**src/rtl/bus_arbiter_pkg.sv**
```systemverilog
// Shared bus constants, arbiter state record and small helpers used by the
// bus arbiter and its round-robin picker.
package bus_arbiter_pkg;

  localparam int BUS_MASTER_CH      = 4;
  localparam int BUS_MASTER_INDEX_W = 2;
  localparam int BUS_ADDR_W         = 32;
  localparam int BUS_DATA_W         = 32;

  localparam logic ENABLE  = 1'b1;
  localparam logic DISABLE = 1'b0;
  localparam logic READ    = 1'b1;
  localparam logic WRITE   = 1'b0;

  typedef logic [BUS_MASTER_INDEX_W-1:0] midx_t;
  typedef logic [BUS_MASTER_CH-1:0]      mmask_t;

  typedef enum logic {
    ARB_IDLE = 1'b0,
    ARB_BUSY = 1'b1
  } arb_state_e;

  typedef struct packed {
    arb_state_e state;
    midx_t      owner;
    midx_t      last;
  } arb_ctx_t;

  function automatic mmask_t idx2onehot(input midx_t i);
    mmask_t oh;
    oh    = '0;
    oh[i] = 1'b1;
    return oh;
  endfunction

endpackage

```
**src/rtl/bus_rr_pick.sv**
```systemverilog
// Combinational round-robin search: first set bit of req at start, start+1, ...
// wrapping modulo the master count.
module bus_rr_pick
  import bus_arbiter_pkg::*;
(
  input  mmask_t req,
  input  midx_t  start,
  output logic   found,
  output midx_t  win
);

  // Walk offsets from the far end so the closest requester to start wins last.
  always_comb begin : search
    midx_t idx;
    idx   = '0;
    found = 1'b0;
    win   = start;
    for (int i = BUS_MASTER_CH-1; i >= 0; i--) begin
      idx = start + midx_t'(i);
      if (req[idx]) begin
        found = 1'b1;
        win   = idx;
      end
    end
  end

endmodule

```
**src/rtl/bus_arbiter.sv**
```systemverilog
// Round-robin arbiter for four bus masters with hold-time preemption at
// transaction boundaries, plus the master-to-shared-bus multiplexer.
module bus_arbiter
  import bus_arbiter_pkg::*;
#(
  parameter int MAX_HOLD = 16
) (
  input  logic                                 clk,
  input  logic                                 rst_n,
  input  logic [BUS_MASTER_CH-1:0]             m_req,
  input  logic [BUS_MASTER_CH*BUS_ADDR_W-1:0]  m_addr,
  input  logic [BUS_MASTER_CH-1:0]             m_as,
  input  logic [BUS_MASTER_CH-1:0]             m_rw,
  input  logic [BUS_MASTER_CH*BUS_DATA_W-1:0]  m_wr_data,
  output logic [BUS_MASTER_CH-1:0]             m_grnt,
  output logic [BUS_ADDR_W-1:0]                s_addr,
  output logic                                 s_as,
  output logic                                 s_rw,
  output logic [BUS_DATA_W-1:0]                s_wr_data
);

  localparam int HOLD_W = ($clog2(MAX_HOLD + 1) > 5) ? $clog2(MAX_HOLD + 1) : 5;

  arb_ctx_t            cur, nxt;
  logic [HOLD_W-1:0]   hold_cnt, hold_nxt;
  mmask_t              grnt_nxt;
  mmask_t              own_oh, others, pick_req;
  midx_t               pick_start, pick_win;
  logic                pick_found, own_req, own_as, hold_sat, at_limit;

  assign own_oh   = idx2onehot(cur.owner);
  assign others   = m_req & ~own_oh;
  assign own_req  = |(m_req & own_oh);
  assign own_as   = |(m_as & own_oh);
  assign hold_sat = (hold_cnt == HOLD_W'(MAX_HOLD));
  assign at_limit = (MAX_HOLD != 0) && hold_sat;

  // While busy the owner is masked out, so a release or a preemption both
  // search the other masters starting just past the owner.
  assign pick_req   = (cur.state == ARB_BUSY) ? others : m_req;
  assign pick_start = ((cur.state == ARB_BUSY) ? cur.owner : cur.last) + midx_t'(1);

  bus_rr_pick u_pick (
    .req   (pick_req),
    .start (pick_start),
    .found (pick_found),
    .win   (pick_win)
  );

  always_ff @(posedge clk or negedge rst_n) begin
    if (!rst_n) begin
      cur      <= '{state: ARB_IDLE, owner: '0, last: midx_t'(BUS_MASTER_CH-1)};
      hold_cnt <= '0;
      m_grnt   <= '0;
    end else begin
      cur      <= nxt;
      hold_cnt <= hold_nxt;
      m_grnt   <= grnt_nxt;
    end
  end

  always_comb begin
    nxt      = cur;
    hold_nxt = hold_cnt;
    case (cur.state)
      ARB_IDLE: begin
        hold_nxt = '0;
        if (pick_found) begin
          nxt.state = ARB_BUSY;
          nxt.owner = pick_win;
          nxt.last  = pick_win;
        end
      end
      ARB_BUSY: begin
        // Preemption only at a cycle with no transaction, and only if someone
        // is still there to take the bus.
        if (!own_req || (at_limit && !own_as && pick_found)) begin
          hold_nxt = '0;
          if (pick_found) begin
            nxt.owner = pick_win;
            nxt.last  = pick_win;
          end else begin
            nxt.state = ARB_IDLE;
          end
        end else if (|others) begin
          hold_nxt = hold_sat ? hold_cnt : hold_cnt + HOLD_W'(1);
        end else begin
          hold_nxt = '0;
        end
      end
      default: nxt = cur;
    endcase
    grnt_nxt = (nxt.state == ARB_BUSY) ? idx2onehot(nxt.owner) : '0;
  end

  always_comb begin
    s_addr    = '0;
    s_as      = DISABLE;
    s_rw      = READ;
    s_wr_data = '0;
    if (cur.state == ARB_BUSY) begin
      s_addr    = m_addr[int'(cur.owner)*BUS_ADDR_W +: BUS_ADDR_W];
      s_as      = m_as[cur.owner];
      s_rw      = m_rw[cur.owner];
      s_wr_data = m_wr_data[int'(cur.owner)*BUS_DATA_W +: BUS_DATA_W];
    end
  end

endmodule

```
**config.mk**
```make
export PLATFORM = asap7
export DESIGN_NAME = bus_arbiter
export DESIGN_NICKNAME = d
export VERILOG_FILES = /design/src/rtl/bus_arbiter_pkg.sv /design/src/rtl/bus_rr_pick.sv /design/src/rtl/bus_arbiter.sv
export SDC_FILE = /design/constraint.sdc
export NUM_CORES = 1
export LEC_CHECK = 0
export ABC_CLOCK_PERIOD_IN_PS = 1825
export BUFFER_PORTS_ARGS = -buffer_cell BUFx3_ASAP7_75t_R
export CORE_UTILIZATION = 48
export CORNER = WC
export DETAILED_ROUTE_END_ITERATION = 10
export PLACE_DENSITY = 0.92
export REMOVE_ABC_BUFFERS = 1
export SLEW_MARGIN = 20
export SYNTH_ARGS = -nofsm -noshare
export SYNTH_HDL_FRONTEND = slang
export SYNTH_HIERARCHICAL = 1
export SYNTH_MINIMUM_KEEP_SIZE = 0
export SYNTH_SLANG_ARGS = --single-unit
```
**constraint.sdc**
```tcl
# times in ps, capacitances in fF
create_clock -name clk -period 1825 [get_ports clk]
set_input_delay 0 -clock clk [delete_from_list [all_inputs] [get_ports clk]]
set_output_delay 0 -clock clk [all_outputs]
set_load 5 [all_outputs]
```
==> results of run 1 <==
## cells by family after synthesis
family          count (synthesis)
compound gates                233
simple gates                  231
buf+inv                       140
flops                          14
xor+xnor                        3
other cells                     1
## power breakdown
group	internal, uW	leakage, uW	switching (uW)
clock network	2.31	0.00495	2.10
registers	10.3	0.0307	2.00
logic	135	1.05	131
## layout make-up
class	count	share of cell area
Clock buffer	3	0.00361
Inverter	18	0.0107
Multi-Input combinational cell	467	0.521
Sequential cell	14	0.0626
Tap cell	82	0.0282
Tie cell	14	0.00722
Timing Repair Buffer	351	0.367
## routing by layer
layer | up-vias | GRT usage | wire length, um
M1 | 2544 | - | -
M6 | 0 | 0 | 0
M5 | 0 | 0.0820 | 224
M3 | 607 | 0.235 | 821
M7 | - | 0 | 0
M2 | 3064 | 0.223 | 529
M4 | 212 | 0.109 | 363
## Yosys cell counts, drive strengths merged
library cell / n
DFFASRHQN: 14
NOR2: 3
OAI22: 1
AOI22: 1
AND5: 1
XNOR2: 1
AOI21: 3
AOI221: 1
INV: 18
AND2: 136
AO21: 137
XOR2: 2
AO221: 2
OR2: 67
TIEHI: 1
OA211: 71
NAND2: 6
OR3: 4
AND3: 7
OA31: 1
OR4: 4
AO22: 2
BUF: 122
OAI21: 4
OA21: 10
AND4: 3
## per-stage QoR
stage,total power [uW],std cells,util
floorplan,219,513,-
global placement,275,940,0.679
detailed placement,277,940,0.679
CTS,281,947,0.684
global route,293,949,0.689
finish,283,949,0.689
## worst paths after layout
path / from / endpoint / slack, ps
hold / removal: rst_n / hold_cnt[2] / 3
setup / recovery: cur[3] / s_wr_data[0] / 1094
min in group clk: m_req[1] / hold_cnt[4] / 26
max in group asynchronous: rst_n / cur[1] / 1764
setup reg to reg: cur[3] / m_grnt[0] / 1095
hold reg to reg: cur[1] / cur[1] / 86
## flip-flops by register name, indices dropped and copies added, names as in the netlist
register and flops:
cur 5, hold_cnt 5, m_grnt 4
## worst max-delay path, cell delays in order (launching register included)
cell	delay [ps]
DFFASRHQNx1	80
BUFx2	95
INVx5	106
BUFx2	142
AO21x1	61
OR2x2	35
OA211x2	54
BUFx3	39
## what timing repair did
item                                   CTS  global route
setup endpoints to repair                0             0
hold buffers                             4             0
endpoints found under the hold margin   15             0
resized for setup                        0             0
==> impl_results.md, run 1 <==
- Outcome: complete, no violations
- GRT Resource Usage Total: 0.130
- 1st-iter DRT viols: 183
- Critical path fanouts, max: 91
- Pins Over Slew Limit: 0
- Drt via density: 6.77
- Highest clock rate: 1.37 GHz
- Post-synthesis xor/xnor area fraction: 0.00806
- Pre-Repair DR Iteration Count: 4
- Die H: 13.2 um
- Multi-input combinational cell area: 44.2 um2
- Most frequent cells in the layout: 339 x BUFx3, 137 x AO21x1, 136 x AND2x2
- Finished layout cell area: 84.8 um2
- Tcrit/Tclk final: 0.401
- Worst EP arrival: 731 ps
- Simple-gate portion of the synthesized area: 0.341
- Syn-to-layout area delta: 42.0%
- Synth warnings: 33
- Crit start category: register
- Pre-CTS setup slack: 1129 ps
- Die X: 13.2 um
- Worst slew pin tran: 236 ps
- Reg area: 5.31 um2
- Post-synthesis adder-cell area fraction: 0
- Grt ovf: 0
- Worst reg2reg path depth: 7
- Antenna Nets Post-Route: 0
- Fin crit period: 731 ps
- Fillers: 726
- CP required: 1825 ps
- Row cnt: 41
- Fraction of layout cells with a size suffix above 1: 0.745
- Worst Hold Class: in -> async
- Critical path class: reg -> out
- Worst vdd ir: 2.45 mV
- Final Skew: 3.06 ps
- Cells after Synth: 622
- Clock sink total: 14
- Pwr dens: 3340 nW/um2
- DRC: 0
- Routed WL: 1940 um
- Syn Area/Cell: 0.0960 um2
- Die footprint: 173 um2
- Synthesized area: 59.7 um2
- Yosys reg bits: 14
- Setup repair bufs after CTS: 0
- CTS tree: built
- Slew margin rel.: 0.261
- Combinational family with the most area after synthesis: compound AO/OA/AOI/OAI gates
- DP Area: 83.6 um2
- Placer Congestion: 0.575
- Final WS setup: 1094 ps
- Largest net degree at the start of global routing: 113
- First-pass GRT wire length: 2950 um
- Final hold vios: 0
- Clock root buffer: BUFx4
- Port-buffer cells: 339
- Setup TNS Final: 0 ps
- Diodes inserted: 0
- Clock slew at reported path FFs: 26 ps
- Compound-Gate Fraction of Synth Area: 0.391
- Via count: 6,427
- RSZ-0062 raised after global routing: no
- Maximum capacitance violations: 0
- I/O pins: 340
- Clock Tree Buf Depth: 2
- Initial core utilization: 0.485
- Register area share after synthesis: 0.0889
- Worst-skew pair later-pin latency: 69 ps
- Commonest non-fill, non-tap cell in the layout: BUFx3
- Leakage: 1.09 uW
- DR WL/cell: 2.04 um
- Post-synth top area share: 0.201
- Post-DP HPWL: 1580 um
- Vias in the first global route: 6,084
- Post-synth top area cell: AO21x1
- Crit. End Element: primary output
- Area contributors post-synth: AO21x1 20%, AND2x2 20%, OA211x2 14%
- Num CTS Buffers: 3
- Core area: 123 um2
- H-tree depth: 1
- Final-stage net count: 1,139
- Hold WS: 3.01 ps
- Synth cell types: 30
- Setup Viol. Count Final: 0
Note: power is estimated with default switching activity, not from simulation.
==> run 2, diff against run 1 <==
--- a/config.mk
+++ b/config.mk
@@ -5,12 +5,12 @@
 export SDC_FILE = /design/constraint.sdc
 export NUM_CORES = 1
 export LEC_CHECK = 0
-export ABC_CLOCK_PERIOD_IN_PS = 1825
+export ABC_CLOCK_PERIOD_IN_PS = 610
 export BUFFER_PORTS_ARGS = -buffer_cell BUFx3_ASAP7_75t_R
-export CORE_UTILIZATION = 48
+export CORE_UTILIZATION = 40
 export CORNER = WC
 export DETAILED_ROUTE_END_ITERATION = 10
-export PLACE_DENSITY = 0.92
+export PLACE_DENSITY = 0.82
 export REMOVE_ABC_BUFFERS = 1
 export SLEW_MARGIN = 20
 export SYNTH_ARGS = -nofsm -noshare
==> constraint.sdc (replaced) <==
# times in ps, capacitances in fF
create_clock -name clk -period 610 [get_ports clk]
set_input_delay 0 -clock clk [delete_from_list [all_inputs] [get_ports clk]]
set_output_delay 0 -clock clk [all_outputs]
set_load 5 [all_outputs]
==> run 2 against run 1 <==
  * Sequential share of layout area about the same
  * Non-clock buffer count up 4
  * Largest cell class unchanged
  * Sequential cell count unchanged
==> impl_results.md, run 2 (same netlist as run 1, synthesis figures left out) <==
- Outcome: complete, no violations
- Grt ovf: 0 (unchanged)
- Pwr dens: 9950 nW/um2 (+200%)
- Port-buffer cells: 339 (unchanged)
- Routed wl M4: 375 um (+3.3%)
- Worst slew pin tran: 196 ps (-40.4 ps)
- Worst EP arrival: 568 ps (-163 ps)
- Slew margin rel.: 0.387 (+0.126)
- Worst-skew pair later-pin latency: 70 ps (about the same)
- Clock Tree Buf Depth: 2 (unchanged)
- Power share of the clock group: 0.015 (about the same)
- Critical path fanouts, max: 77 (-15%)
- Reg area: 5.31 um2 (unchanged)
- CP max-delay cell: DFFASRHQNx1
- Critical Path Max Stage Delay: 141 ps (about the same)
- Drt via density: 6.66 (-1.7%)
- Multi-input combinational cell area: 44.2 um2 (unchanged)
- Final hold vios: 0 (unchanged)
- Syn-to-layout area delta: 43.0%
- CP Buf/Inv Count: 2 (-2)
- Die X: 14.2 um (+8.1%)
- Commonest non-fill, non-tap cell in the layout: BUFx3
- Fillers: 856 (+18%)
- WL M3: 789 um (-3.9%)
- Crit-path cells: BUFx5 -> AND2x2 -> AO21x1 -> OR2x2 -> OA211x2 -> BUFx3
- Post-DP HPWL: 1610 um (+2.0%)
- Worst vdd ir: 2.53 mV (+3.3%)
- Flop pwr share: 0.046 (+0.003)
- Switching pwr: 404 uW (+200%)
- Critical path class: reg -> out
- Vias in the first global route: 6,106 (+0.36%)
- CTS tree: built
- Crit. path cell count: 6 (-1)
- Placer Congestion: 0.577 (+0.40%)
- Fin crit period: 568 ps
- Power, Total: 850 uW (+200%)
- Fraction of power spent switching nets: 0.475 (-0.00164)
- Final Skew: 3.76 ps (+0.694 ps)
- Antenna Nets Post-Route: 0 (unchanged)
- Final WS setup: 42.0 ps (-1052 ps)
- Via count: 6,386 (-0.64%)
- Num CTS Buffers: 3 (unchanged)
- H-tree depth: 1 (unchanged)
- Leakage: 1.09 uW (+0.85%)
- RSZ-0062 raised after global routing: no
- Tcrit/Tclk final: 0.931
- Diodes inserted: 0 (unchanged)
- Pre-Repair DR Iteration Count: 3 (-1)
- Initial core utilization: 0.414 (-0.0712)
- Clock slew at reported path FFs: 26 ps (about the same)
- Crit. End Element: primary output
- Highest clock rate: 1.76 GHz
- Fraction of layout cells with a size suffix above 1: 0.746 (+0.00117)
- GRT Resource Usage Total: 0.114 (-0.0164)
- P_int: 445 uW (+200%)
- Crit start category: register
- Regs by FF count: cur (5), hold_cnt (5), m_grnt (4)
- Reg-to-reg startpoint: cur[4]
- Row cnt: 44 (+7.3%)
- Final-stage net count: 1,143 (+0.35%)
- DR WL/cell: 2.04 um (-0.33%)
- Maximum capacitance violations: 0 (unchanged)
- Final core occ: 0.592 (-0.0972)
- Pre-CTS setup slack: 59.3 ps (-1070 ps)
- Clock sink total: 14 (unchanged)
- Core area: 144 um2 (+17%)
- Cells after DPL: 950 (+1.1%)
- Flop-to-flop setup slack: 58 ps (-1037 ps)
- DRC: 0 (unchanged)
- Pins Over Slew Limit: 0 (unchanged)
- Worst reg2reg path depth: 9 (+2)
- Routed WL: 1950 um (+0.72%)
- Die footprint: 202 um2 (+17%)
- CP required: 610 ps (-1215 ps)
- Setup Viol. Count Final: 0 (unchanged)
- Clock root buffer: BUFx4
- Worst Hold Class: in -> async
- Reg-to-Reg End: m_grnt[1]
- 1st-iter DRT viols: 228 (+25%)
- I/O pins: 340 (unchanged)
- Die H: 14.2 um (+8.1%)
- Fin cells: 959 (+1.1%)
- First-pass GRT wire length: 2900 um (-1.7%)
- Most frequent cells in the layout: 340 x BUFx3, 137 x AO21x1, 136 x AND2x2
- DRT M2 WL: 530 um (+0.19%)
- Largest net degree at the start of global routing: 99 (-12%)
- Combinational share of power: 0.939 (-0.002)
- Largest delay contributor family on the critical path: flip-flops
==> run 2: cell count changes in the layout (fill, tap and decap cells not counted) <==
cell / previous run / this run
BUFx10: 0 / 2
BUFx16f: 2 / 1
BUFx2: 8 / 9
BUFx3: 339 / 340
BUFx6f: 0 / 1
==> run 2: how the worst max path moves through the flow <==
stage | slack (ps) | to | start
after floorplan | -744 | m_grnt[0] | cur[3]
after global placement | 66 | m_grnt[0] | cur[4]
after detailed placement | 59 | m_grnt[1] | cur[4]
after CTS | 30 | s_wr_data[26] | cur[3]
after global routing | 31 | m_grnt[1] | cur[4]
final | 42 | s_wr_data[31] | cur[3]
==> run 2: timing repair <==
item | in CTS | in global routing
hold buffers | 3 | 0
setup buffers | 0 | 0
gates resized for setup | 0 | 0
hold endpoints to repair | 14 | 0
==> run 2: power by group through the flow <==
stage | sequential (uW) | clock (uW) | combinational (uW)
5_1_grt | 39.7 | 13.9 | 828
3_3_place_gp | 39.4 | 0 | 788
2_1_floorplan | 67.4 | 0 | 585
6_report | 39.1 | 13.1 | 798
4_1_cts | 39.1 | 13.2 | 792
3_5_place_dp | 39.6 | 0 | 791
==> run 2: area by class of cell <==
type / count / share of cell area
Inverter: 18 / 0.0106
Clock buffer: 3 / 0.00359
Tap cell: 88 / 0.0300
Tie cell: 14 / 0.00717
Sequential cell: 14 / 0.0621
Timing Repair Buffer: 355 / 0.369
Multi-Input combinational cell: 467 / 0.518
==> run 2: layer usage <==
metal,vias up,share of wire,GRT usage
M1,2552,-,-
M2,3042,0.27,0.187
M3,569,0.40,0.199
M4,221,0.19,0.102
M5,2,0.13,0.0793
M6,0,0,0
M7,-,0,0
==> run 2: worst reg2reg max path: stages (launching register included) <==
cell and delay [ps]:
DFFASRHQNx1 119, INVx2 23, BUFx3 102, AO21x1 56
XOR2x2 55, NOR2x1 20, AO221x1 39, OA21x2 38
OAI21x1 30, OA211x2 67
==> run 2: through the flow <==
step / setup TNS (ps) / cell area, um2 / hold WS (ps)
3_5_place_dp: 0 / 84.1 / 6.26
5_1_grt: 0 / 85.4 / 3.21
6_report: 0 / 85.4 / 1.36
4_1_cts: 0 / 84.7 / 2.70
2_1_floorplan: -47081 / 51.0 / -42.8
3_3_place_gp: 0 / 84.1 / 5.64
==> run 3, diff against run 2 <==
--- a/config.mk
+++ b/config.mk
@@ -7,8 +7,10 @@
 export LEC_CHECK = 0
 export ABC_CLOCK_PERIOD_IN_PS = 610
 export BUFFER_PORTS_ARGS = -buffer_cell BUFx3_ASAP7_75t_R
+export CORE_ASPECT_RATIO = 0.7
 export CORE_UTILIZATION = 40
 export CORNER = WC
+export CTS_CLUSTER_SIZE = 14
 export DETAILED_ROUTE_END_ITERATION = 10
 export PLACE_DENSITY = 0.82
 export REMOVE_ABC_BUFFERS = 1
==> run 3 against run 2 <==
  * Global-route usage decreased by 0.26 points
  * Largest cell class unchanged
  * Largest power group unchanged
  * Critical path type unchanged
  * Sequential power is 2% higher
  * Fmax decreased by 0.15%
  * Register-to-register slack barely moved
==> impl_results.md, run 3 (same netlist as run 1, synthesis figures left out) <==
- Antenna Nets Post-Route: 0 (unchanged)
- Clock root buffer: BUFx4
- Port-buffer cells: 339 (unchanged)
- Pwr dens: 10,000 nW/um2 (+0.50%)
- Core area: 145 um2 (+0.54%)
- DRT M2 WL: 624 um (+18%)
- Crit. End Element: primary output
- Die X: 16.6 um (+17%)
- Via count: 6,277 (-1.7%)
- WL M3: 734 um (-7.0%)
- Finished layout cell area: 84.7 um2 (-0.80%)
- Final hold vios: 0 (unchanged)
- Vias in the first global route: 6,100 (-0.098%)
- CTS tree: built
- Final Skew: 4.22 ps (+0.459 ps)
- Reg-to-Reg End: m_grnt[1]
- Routed WL: 1930 um (-1.1%)
- Fin cells: 944 (-1.6%)
- Crit path from: cur[3]
- Cells after DPL: 934 (-1.7%)
- Syn-to-layout area delta: 41.8%
- Worst slew pin tran: 243 ps (+46.5 ps)
- Routed wl M4: 366 um (-2.4%)
- Leakage: 1.09 uW (-0.70%)
- Maximum capacitance violations: 0 (unchanged)
- Regs by FF count: cur (5), hold_cnt (5), m_grnt (4)
- Clock Tree Buf Depth: 2 (unchanged)
- Largest net degree at the start of global routing: 79 (-20%)
- CP required: 610 ps (about the same)
- CTS resizes: 0 (unchanged)
- DP Area: 83.5 um2 (-0.73%)
- RSZ-0062 raised after global routing: no
- Worst reg2reg path depth: 9 (unchanged)
- Reg-to-reg startpoint: cur[4]
- Fin crit period: 569 ps (+0.857 ps)
- Pre-Repair DR Iteration Count: 4 (+1)
- Pins Over Slew Limit: 0 (unchanged)
- Crit path capture: s_wr_data[11]
- Post-DP HPWL: 1570 um (-2.7%)
- Die footprint: 203 um2 (+0.40%)
- Placer Congestion: 0.572 (-0.94%)
- DRC: 0 (unchanged)
- Clock slew at reported path FFs: 29 ps (+3 ps)
- Critical path fanouts, max: 25 (-68%)
- 1st-iter DRT viols: 181 (-21%)
- Die H: 12.2 um (-14%)
- Slew margin rel.: 0.242 (-0.145)
- Outcome: complete, no violations
- Drt via density: 6.65 (-0.14%)
- Highest clock rate: 1.76 GHz (-0.15%)
- Initial core utilization: 0.412 (-0.00220)
- Grt ovf: 0 (unchanged)
- Worst vdd ir: 3.57 mV (+41%)
- H-tree depth: 1 (unchanged)
- DR WL/cell: 2.05 um (+0.50%)
- Num CTS Buffers: 3 (unchanged)
- Worst Hold Class: in -> async
- Clock sink total: 14 (unchanged)
- I/O pins: 340 (unchanged)
- Final-stage net count: 1,141 (-0.17%)
- First-pass GRT wire length: 2980 um (+2.6%)
- Flop-to-flop setup slack: 57 ps (about the same)
- Row cnt: 37 (-16%)
- Tcrit/Tclk final: 0.933 (+0.00140)
- Critical path class: reg -> out
- Worst-skew pair later-pin latency: 71 ps (about the same)
- Diodes inserted: 0 (unchanged)
- Most frequent cells in the layout: 344 x BUFx3, 137 x AO21x1, 136 x AND2x2
- Crit start category: register
- Fraction of layout cells with a size suffix above 1: 0.746 (about the same)
- Setup Viol. Count Final: 0 (unchanged)
- Worst EP arrival: 569 ps (about the same)
- GRT Resource Usage Total: 0.111 (-0.00261)
- Commonest non-fill, non-tap cell in the layout: BUFx3
run 3: cell count changes in the layout (fill, tap and decap cells not counted), sizes merged:
cell,previous run,this run
BUF,358,357
run 3: worst min path at each step:
stage          startpoint   endpoint  slack (ps)  cells past startpoint
5_1_grt             rst_n  m_grnt[0]           5                      4
4_1_cts             rst_n  m_grnt[0]           2                      4
3_3_place_gp        rst_n  m_grnt[1]           6                      1
6_report            rst_n  m_grnt[0]           1                      4
3_5_place_dp        rst_n  m_grnt[1]           7                      1
2_1_floorplan       rst_n     cur[0]         -43                      0
run 3: repair_timing:
| item | 4_1_cts | 5_1_grt |
|---|---|---|
| setup buffers | 0 | 0 |
| hold buffers | 4 | 0 |
| setup endpoints to repair | 0 | 0 |
| hold endpoints to repair | 19 | 0 |
run 3: report_power, final:
part	internal [uW]	total [uW]	switching, uW
logic	404	789	384
clock network	11.2	18.2	7.02
registers	30.7	39.8	9.13
total	446	847	400
run 3: area by class of cell:
class,count,area (um2)
Clock buffer,4,0.481
Multi-Input combinational cell,467,44.2
Tap cell,74,2.16
Timing Repair Buffer,353,31.1
Tie cell,14,0.612
Sequential cell,14,5.31
Inverter,18,0.904
Fill cell,851,60.4
run 3: worst max-delay path, stage by stage, from the launching register on:
cell	delay, ps
DFFASRHQNx1	143
BUFx2	61
BUFx10	45
BUFx10	47
AND2x2	35
AO21x1	32
OR2x2	35
OA211x2	53
BUFx3	40
run 3: stage by stage:
stage          total power (uW)   util  hold slack, ps  TNS [ps]  worst slack, ps
2_1_floorplan               653      -           -42.8    -47081             -744
3_3_place_gp                826  0.576            5.94         0             54.6
3_5_place_dp                829  0.576            6.89         0             42.4
4_1_cts                     848  0.581            1.54         0             31.7
5_1_grt                     882  0.584            5.27         0             24.4
6_report                    847  0.584            1.22         0             41.1
run 3: routing by layer:
metal	part of all wire	global-route usage
M2	0.32	0.220
M3	0.38	0.184
M4	0.19	0.0878
M5	0.11	0.0614
M6	0	0
M7	0	0
